==> src/rtl/mem_port_arbiter.sv <==
// Two-port arbiter in front of the single-port 8K x 18 memory: CPU sequencer on port 0, display scanner on port 1.
// Optional macro MEM_ARB_RR_EN selects round-robin tie-breaking; without it port 0 wins every tie.
module mem_port_arbiter #(
    parameter int AW      = 13,
    parameter int DW      = 18,
    parameter int MEM_LAT = 1
) (
    input  logic          clk,
    input  logic          rst,
    input  logic          req0,
    input  logic          we0,
    input  logic [AW-1:0] addr0,
    input  logic [DW-1:0] wdata0,
    output logic          gnt0,
    output logic          done0,
    output logic [DW-1:0] rdata0,
    input  logic          req1,
    input  logic          we1,
    input  logic [AW-1:0] addr1,
    input  logic [DW-1:0] wdata1,
    output logic          gnt1,
    output logic          done1,
    output logic [DW-1:0] rdata1,
    output logic [AW-1:0] mem_addr,
    output logic [DW-1:0] mem_wdata,
    output logic          mem_re,
    output logic          mem_we,
    input  logic [DW-1:0] mem_rdata,
    output logic          busy,
    output logic          owner
);

    localparam int CW = 4;

    typedef enum logic [2:0] {
        S_IDLE,
        S_ADDR,
        S_ACCESS,
        S_WAIT,
        S_DONE
    } state_t;

    state_t        state_q, state_d;
    logic          ptr_q, ptr_d;
    logic          seen_q, seen_d;
    logic          we_q, we_d;
    logic [AW-1:0] addr_q, addr_d;
    logic [DW-1:0] wdata_q, wdata_d;
    logic [CW-1:0] cnt_q, cnt_d;
    logic [DW-1:0] rdata0_q, rdata0_d;
    logic [DW-1:0] rdata1_q, rdata1_d;
    logic          sel1;

`ifdef MEM_ARB_RR_EN
    assign sel1 = req1 & (~req0 | ~ptr_q);
`else
    assign sel1 = req1 & ~req0;
`endif

    always_ff @(posedge clk or posedge rst) begin
        if (rst) begin
            state_q  <= S_IDLE;
            ptr_q    <= 1'b1;
            seen_q   <= 1'b0;
            we_q     <= 1'b0;
            addr_q   <= '0;
            wdata_q  <= '0;
            cnt_q    <= '0;
            rdata0_q <= '0;
            rdata1_q <= '0;
        end else begin
            state_q  <= state_d;
            ptr_q    <= ptr_d;
            seen_q   <= seen_d;
            we_q     <= we_d;
            addr_q   <= addr_d;
            wdata_q  <= wdata_d;
            cnt_q    <= cnt_d;
            rdata0_q <= rdata0_d;
            rdata1_q <= rdata1_d;
        end
    end

    // The pointer is loaded with the winner on entry to ADDR, so it doubles as the owner of the
    // transaction in flight and as the last-grant reference for the next tie.
    always_comb begin
        state_d  = state_q;
        ptr_d    = ptr_q;
        seen_d   = seen_q;
        we_d     = we_q;
        addr_d   = addr_q;
        wdata_d  = wdata_q;
        cnt_d    = cnt_q;
        rdata0_d = rdata0_q;
        rdata1_d = rdata1_q;
        gnt0     = 1'b0;
        gnt1     = 1'b0;
        done0    = 1'b0;
        done1    = 1'b0;
        mem_re   = 1'b0;
        mem_we   = 1'b0;
        case (state_q)
            S_IDLE: begin
                if (req0 || req1) begin
                    ptr_d   = sel1;
                    seen_d  = 1'b1;
                    we_d    = sel1 ? we1 : we0;
                    addr_d  = sel1 ? addr1 : addr0;
                    wdata_d = sel1 ? wdata1 : wdata0;
                    state_d = S_ADDR;
                end
            end
            S_ADDR: begin
                gnt0    = ~ptr_q;
                gnt1    = ptr_q;
                state_d = S_ACCESS;
            end
            S_ACCESS: begin
                mem_re  = ~we_q;
                mem_we  = we_q;
                cnt_d   = CW'(MEM_LAT - 1);
                state_d = S_WAIT;
            end
            S_WAIT: begin
                if (cnt_q == '0) begin
                    if (!we_q) begin
                        if (ptr_q) rdata1_d = mem_rdata;
                        else       rdata0_d = mem_rdata;
                    end
                    state_d = S_DONE;
                end else begin
                    cnt_d = cnt_q - 1'b1;
                end
            end
            S_DONE: begin
                done0   = ~ptr_q;
                done1   = ptr_q;
                state_d = S_IDLE;
            end
            default: state_d = S_IDLE;
        endcase
    end

    assign busy      = (state_q != S_IDLE);
    assign owner     = ptr_q & seen_q;
    assign mem_addr  = busy ? addr_q : '0;
    assign mem_wdata = busy ? wdata_q : '0;
    assign rdata0    = rdata0_q;
    assign rdata1    = rdata1_q;

endmodule

==> config.mk <==
export PLATFORM = ihp-sg13g2
export DESIGN_NAME = mem_port_arbiter
export DESIGN_NICKNAME = d
export VERILOG_FILES = /design/src/rtl/mem_port_arbiter.sv
export SDC_FILE = /design/constraint.sdc
export NUM_CORES = 1
export LEC_CHECK = 0
export ABC_CLOCK_PERIOD_IN_PS = 5150
export BUFFER_PORTS_ARGS = -buffer_cell sg13g2_buf_2
export CORE_ASPECT_RATIO = 1.4
export CORE_MARGIN = 25
export CORE_UTILIZATION = 50
export DETAILED_ROUTE_END_ITERATION = 8
export HOLD_SLACK_MARGIN = 0.06
export PLACE_DENSITY_LB_ADDON = 0.15
export RECOVER_POWER = 50
export SLEW_MARGIN = 20
export SYNTH_ARGS = -nofsm -noshare
export SYNTH_HDL_FRONTEND = slang
export SYNTH_SLANG_ARGS = --single-unit
==> constraint.sdc <==
create_clock -name clk -period 5.15 [get_ports clk]
set_input_delay 1.03 -clock clk [delete_from_list [all_inputs] [get_ports clk]]
set_output_delay 1.03 -clock clk [all_outputs]
set_load 0.01 [all_outputs]
==> results.txt, run 1 <==
DIE AREA: 27100 um^2
drt total wl: 15100 um
clock-pin transition on the worst setup and hold timing paths: 30 ps
highest clock rate: 416 MHz
die width: 146 um
area share of the largest cell type after synthesis: 0.580
maximum capacitance violations: 0
worst-path fanout max: 8
Cell Count Post-Placement: 521
total of cells resized after clock tree synthesis: 0
number of fillers in the final layout: 636
routability congestion estimate: 0.574
CTS hold repair buffers: 0
syn_nets: 431
placed inst area: 8000 um^2
transition at the pin with the smallest max-transition slack: 444 ps
largest family of logic cells by synthesized area: simple AND/OR/NAND/NOR gates
clock tree from TritonCTS: built
ratio of final minimum period to clock period: 0.467
cell chosen for the clock root: sg13g2_buf_4
Routed Antenna Nets: 0
setup TNS: 0 ps
Data arrival, critical path: 1380 ps
Hold WC Path Type: flop to flop
mean area per synthesized cell: 18.8 um^2
post-layout total power: 2.38 mW
required time at the worst-slack endpoint: 4120 ps
most area-hungry cell type in the Yosys netlist: sg13g2_dfrbpq_1
number of distinct standard cells referenced by the synthesized netlist: 22
number of antenna violations at the first check in global routing: 0
warning count from the yosys run: 1
smallest hold slack: 281 ps
number of standard-cell rows in the floorplan: 35
total vias in the final route: 2937
number of cells traversed by the worst register-to-register path: 6
Final Max Tran Viols: 0
via density per instance: 5.43
worst setup slack for register-to-register paths: 3480 ps
final count of hold timing violations: 0
max-slew headroom at the worst pin: 0.823
number of flip-flops and latches in the synthesized netlist: 77
global-route wire length before repair: 22200 um
synthesized-area fraction occupied by xor and xnor cells: 0
Tot GR Track Use: 0.0763
layout overhead on the synthesized area: 28.8%
leakage: 324 nW
cell count after synthesis: 345
Sequential cell area: 3770 um^2
final instance count without filler cells: 541
DP HPWL: 12700 um
effective utilization at floorplan: 0.515
number of max-fanout violations in the final report: 1
final worst path period need: 2410 ps
area of the mapped netlist: 6500 um^2
share of cell area taken by muxes after synthesis: 0.103
largest net degree at the start of global routing: 17
Post-synth top cells: sg13g2_dfrbpq_1 (77), sg13g2_nor2b_1 (66), sg13g2_mux2_1 (37), sg13g2_o21ai_1 (37), sg13g2_a21oi_1 (35)
final net count: 626
total area of multi-input combinational cells: 2440 um^2
number of instances on the worst hold path: 2
area fraction in compound gates after synthesis: 0.106
PortBufs: 160
routed len/inst: 28.0 um
kind of end point of the critical path: output port
tap cell count: 0
PwrDens: 284 nW/um^2
drt first-iter violations: 116
critical path class: flop to output port
share of post-route cells with drive strength above 1: 0.301
setup skew after layout: 2.98 ps
insertion delay of the later-clocked pin in the worst-skew pair: 330 ps
worst-case clock buffer depth: 2
maximum level of the CTS H-tree: 4
sequential element share of the synthesized area: 0.580
number of setup violations in the final report: 0
via count of the first global-routing pass: 3136
most common cell in the synthesized netlist: sg13g2_dfrbpq_1
status: finished, violations left
violated checks: max-fanout violations
number of iterations in the first detailed-routing pass: 4
largest voltage drop on the vdd net: 2.34 mV
clock buffer count from CTS: 17
area share of and/or/nand/nor cells after synthesis: 0.167
antenna diode count: 0
critical path launch point type: flop
leading post-synthesis cells by cell area: sg13g2_dfrbpq_1 (58%), sg13g2_mux2_1 (10%), sg13g2_nor2b_1 (9.2%)
clock sinks: 77
RSZ-0062 raised after global routing: no
Residual DRC: 0
most used flip-flop cell after synthesis: sg13g2_dfrbpq_1
Chip Height: 185 um
total I/O pin count: 161
final design area excluding fillers: 8380 um^2
# Post-CTS Setup Buffers: 0
total global routing overflow: 0
core area: 12600 um^2
-- cell usage in the layout (no fill, tap or decap) --
cell type	synthesis	layout
sg13g2_buf_2	3	145
sg13g2_dfrbpq_1	77	77
sg13g2_nor2b_1	66	66
sg13g2_buf_1	14	55
sg13g2_o21ai_1	37	37
sg13g2_mux2_1	37	37
sg13g2_a21oi_1	35	35
sg13g2_nand2_1	34	34
sg13g2_buf_8	2	16
sg13g2_inv_1	7	10
sg13g2_nor3_1	8	8
sg13g2_nor2_1	6	6
sg13g2_nand2b_1	4	4
sg13g2_nor4_1	2	2
sg13g2_a22oi_1	2	2
sg13g2_nor3_2	1	1
sg13g2_or3_1	1	1
sg13g2_or4_1	1	1
sg13g2_or2_1	1	1
sg13g2_a21o_1	1	1
sg13g2_nand3b_1	1	1
sg13g2_buf_4	5	1
-- area by class of cell --
type                       instances  area share
inverter                           7     0.00455
clock buffer                      17      0.0468
clock inverter                     3     0.00195
sequential                        77       0.450
multi-input combinational        237       0.292
timing repair buffer             200       0.205
-- power breakdown --
part,switching (mW),internal [mW]
clock,0.150,0.235
sequential,0.0897,1.18
combinational,0.368,0.353
total,0.607,1.77
-- sequential cells by signal (all words and copies together) (netlist names) --
register / flops
we_q: 1
ptr_q: 1
rdata1: 18
wdata_q: 18
state_q: 3
seen_q: 1
rdata0: 18
cnt_q: 4
addr_q: 13
-- cell families (layout without fill, tap and decap cells) --
kind of cell / after synthesis / after routing
DFF: 77 / 77
buffers and inverters: 31 / 227
muxes: 37 / 37
AOI/OAI and AO/OA: 75 / 75
and+or+nand+nor: 125 / 125
-- critical path, cell delays in order, from the launching register on --
cell and delay [ps]:
sg13g2_dfrbpq_1 230, sg13g2_nor3_2 120, sg13g2_buf_1 170, sg13g2_buf_1 160
sg13g2_buf_1 200, sg13g2_nor2b_1 70, sg13g2_buf_2 100
-- layer usage --
metal   up-vias  routed length, um  global-route usage
Metal5        -                  0                   0
Metal4        0                 90                   0
Metal3       18               6930               0.126
Metal2     1305               8120               0.187
Metal1     1614                  -                   -
-- metrics by stage --
stage / setup slack, ps / utilization
global route: 2600 / 0.663
CTS: 2710 / 0.665
detailed placement: 3000 / 0.633
global placement: 3050 / 0.633
finish: 2740 / 0.663
floorplan: 2570 / -
-- worst paths after layout --
| kind | to | from |
|---|---|---|
| setup / recovery | mem_addr[0] | state_q[0] |
| hold / removal | addr_q[4] | addr_q[4] |
| setup reg to reg | rdata1[8] | state_q[1] |
| hold reg to reg | addr_q[4] | addr_q[4] |
| max in group asynchronous | addr_q[1] | rst |
| min in group asynchronous | wdata_q[4] | rst |
(Power assumes the default switching activity.)
==> run 2: changes to the inputs <==
- ABC_AREA: not set -> 1
- ABC_CLOCK_PERIOD_IN_PS: 5150 -> 2300
- clock period: 5.15 -> 2.3 ns (I/O delays scaled with it)
==> run 2 against run 1 <==
Effect of this change: the flow still finishes with violations (max-fanout violations); worst setup slack worse by 2400 ps; global-route usage increased by 0.39 points; sequential cell count did not move; first-iteration DRC count is 28% higher; combinational power increased to 2.5 times the previous value; largest power group unchanged; critical path depth is 1 higher; critical path type unchanged; clock power increased by 120%; clock skew rose by 1.4 ps.
==> results.txt, run 2 <==
status: finished, violations left
violated checks: max-fanout violations
drt first-iter violations: 148 (+28%)
leading post-synthesis cells by cell area: sg13g2_dfrbpq_1 (53%), sg13g2_nand2_1 (15%), sg13g2_o21ai_1 (8.5%)
kind of end point of the critical path: output port
drt total wl: 16700 um (+10%)
critical path launch point type: flop
Metal3 wire len: 7520 um (+8.5%)
most area-hungry cell type in the Yosys netlist: sg13g2_dfrbpq_1
leading cell type in the layout, fill and taps excluded: sg13g2_nand2_1
worst setup slack for register-to-register paths: 870 ps (-2610 ps)
number of cells traversed by the worst register-to-register path: 7 (+1)
clock tree from TritonCTS: built
DIE AREA: 28800 um^2 (+6.6%)
critical path class: flop to output port
worst-case clock buffer depth: 2 (unchanged)
largest net degree at the start of global routing: 17 (unchanged)
Final Max Tran Viols: 0 (unchanged)
Post-synth top cells: sg13g2_nand2_1 (152), sg13g2_dfrbpq_1 (77), sg13g2_inv_1 (77), sg13g2_o21ai_1 (67), sg13g2_nand3_1 (46)
PwrDens: 617 nW/um^2 (+120%)
transition at the pin with the smallest max-transition slack: 372 ps (-71.7 ps)
most used flip-flop cell after synthesis: sg13g2_dfrbpq_1
number of max-fanout violations in the final report: 1 (unchanged)
total global routing overflow: 0 (unchanged)
Routed Antenna Nets: 0 (unchanged)
insertion delay of the later-clocked pin in the worst-skew pair: 330 ps (about the same)
effective utilization at floorplan: 0.522 (+0.00709)
total of cells resized after clock tree synthesis: 0 (unchanged)
worst-case hold path end point: rdata0[3]
required time at the worst-slack endpoint: 1840 ps (-2280 ps)
syn_nets: 590 (+37%)
total I/O pin count: 161 (unchanged)
worst-path fanout max: 8 (unchanged)
layout overhead on the synthesized area: 26.3%
Data arrival, critical path: 1470 ps (+90 ps)
leakage: 332 nW (+2.5%)
cell count after synthesis: 504 (+46%)
setup TNS: 0 ps (unchanged)
final net count: 798 (+27%)
CTS hold repair buffers: 0 (unchanged)
routed len/inst: 23.4 um (-16%)
most common cell in the synthesized netlist: sg13g2_nand2_1
via density per instance: 5.15 (-5.1%)
number of setup violations in the final report: 0 (unchanged)
r2r endpoint: addr_q[6]
launch instance of the worst register-to-register path: state_q[0]
highest clock rate: 519 MHz
sequential fraction of design power: 0.515 (-0.020)
combinational power share: 0.328 (+0.025)
area share of the largest cell type after synthesis: 0.530 (-0.0504)
commonest cells after routing, fill and taps aside: sg13g2_nand2_1 (154), sg13g2_buf_2 (133), sg13g2_buf_1 (85)
wire length on Metal2: 9010 um (+11%)
clock-pin transition on the worst setup and hold timing paths: 30 ps (about the same)
maximum level of the CTS H-tree: 4 (unchanged)
number of instances on the worst hold path: 2 (unchanged)
antenna diode count: 0 (unchanged)
Residual DRC: 0 (unchanged)
global-route wire length before repair: 25400 um (+14%)
clock sinks: 77 (unchanged)
number of standard-cell rows in the floorplan: 36 (+2.9%)
number of flip-flops and latches in the synthesized netlist: 77 (unchanged)
final count of hold timing violations: 0 (unchanged)
# Post-CTS Setup Buffers: 0 (unchanged)
clock buffer count from CTS: 17 (unchanged)
NetSw: 1.62 mW (+170%)
Hold WC Path Type: flop to flop
number of distinct standard cells referenced by the synthesized netlist: 20 (-9.1%)
sequential element share of the synthesized area: 0.530 (-0.0504)
Metal4 routed WL: 164 um (+82%)
Tot GR Track Use: 0.0802 (+0.00390)
share of total power in the clock network: 0.156 (-0.006)
PortBufs: 160 (unchanged)
final worst path period need: 1930 ps
warning count from the yosys run: 1 (unchanged)
internal power: 3.93 mW (+120%)
RSZ-0062 raised after global routing: no
number of antenna violations at the first check in global routing: 0 (unchanged)
switching part of the total power: 0.292 (+0.0368)
total vias in the final route: 3674 (+25%)
Worst Setup Slack post-DPL: 733 ps (-2270 ps)
ratio of final minimum period to clock period: 0.837
mean area per synthesized cell: 14.1 um^2 (-25%)
max-slew headroom at the worst pin: 0.852 (+0.0286)
DP HPWL: 14100 um (+11%)
maximum capacitance violations: 0 (unchanged)
Chip Height: 191 um (+3.4%)
hold wc startpoint: rdata0[3]
via count of the first global-routing pass: 3851 (+23%)
number of iterations in the first detailed-routing pass: 4 (unchanged)
core area: 13700 um^2 (+8.0%)
largest voltage drop on the vdd net: 5.49 mV (+130%)
die width: 151 um (+3.1%)
share of post-route cells with drive strength above 1: 0.216 (-0.0853)
area of the mapped netlist: 7120 um^2 (+9.5%)
post-route worst setup slack: 375 ps (-2370 ps)
cell chosen for the clock root: sg13g2_buf_4
tap cell count: 0 (unchanged)
setup skew after layout: 4.34 ps (+1.35 ps)
routability congestion estimate: 0.560 (-2.6%)
==> run 2: cell count changes in the layout (fill, tap and decap cells not counted), sizes merged, moves of 2 or more <==
cell    change
o21ai      +30
nand3      +46
inv        +71
nor2       +38
nor2b      -65
nand2b      -3
nor3        -7
a22oi       -2
buf        +18
mux2       -37
nand2     +120
a21oi      -33
==> run 2: critical path, cell delays in order (launching register included) <==
cell,delay (ps)
sg13g2_dfrbpq_1,210
sg13g2_nor2_1,90
sg13g2_nand2_1,120
sg13g2_inv_1,140
sg13g2_buf_1,210
sg13g2_buf_1,210
sg13g2_nor2_1,70
sg13g2_buf_2,90
==> run 2: metal layers <==
| metal | GRT usage | vias to the layer above | share of wire |
|---|---|---|---|
| Metal1 | - | 2033 | - |
| Metal2 | 0.202 | 1596 | 0.54 |
| Metal3 | 0.126 | 45 | 0.45 |
| Metal4 | 0 | 0 | 0.0098 |
| Metal5 | 0 | - | 0 |
==> run 2: kinds of logic after synthesis <==
| kind of cell | after synthesis | share of synthesized area |
|---|---|---|
| DFF | 77 | 0.530 |
| and+or+nand+nor | 250 | 0.271 |
| buffers and inverters | 107 | 0.109 |
| AOI/OAI and AO/OA | 69 | 0.0887 |
| xor gates and xnor gates | 1 | 0.00204 |
==> run 2: worst max path at each step <==
stage	from	endpoint	slack, ps	cells past startpoint
2_1_floorplan	rst	addr_q[0]	290	1
3_3_place_gp	state_q[0]	mem_addr[7]	820	7
3_5_place_dp	state_q[0]	mem_addr[4]	730	7
4_1_cts	state_q[0]	mem_addr[4]	360	7
5_1_grt	state_q[0]	mem_addr[5]	190	7
6_report	state_q[0]	mem_addr[2]	370	7
==> run 2: power groups by stage <==
stage               combinational [mW]  sequential, mW  clock, mW
floorplan                         1.05            2.92          0
global placement                  1.87            2.87          0
detailed placement                1.91            2.89          0
CTS                               1.92            2.87      0.889
global route                      2.07            2.91      0.938
finish                            1.82            2.86      0.867
==> run 2: per-stage QoR <==
step,cell area (um^2),hold WS [ps],std cells,utilization,power (mW)
2_1_floorplan,7120,270,504,-,3.97
3_3_place_gp,8650,275,693,0.633,4.74
3_5_place_dp,8650,277,693,0.633,4.79
4_1_cts,9060,282,713,0.663,5.68
5_1_grt,8990,271,713,0.659,5.92
6_report,8990,284,713,0.659,5.55
==> run 2: layout make-up <==
| class | count | area, um^2 |
|---|---|---|
| Timing Repair Buffer | 218 | 1820 |
| Inverter | 78 | 426 |
| Sequential cell | 77 | 3770 |
| Clock inverter | 3 | 16.3 |
| Fill cell | 776 | 4660 |
| Clock buffer | 17 | 392 |
| Multi-Input combinational cell | 320 | 2560 |
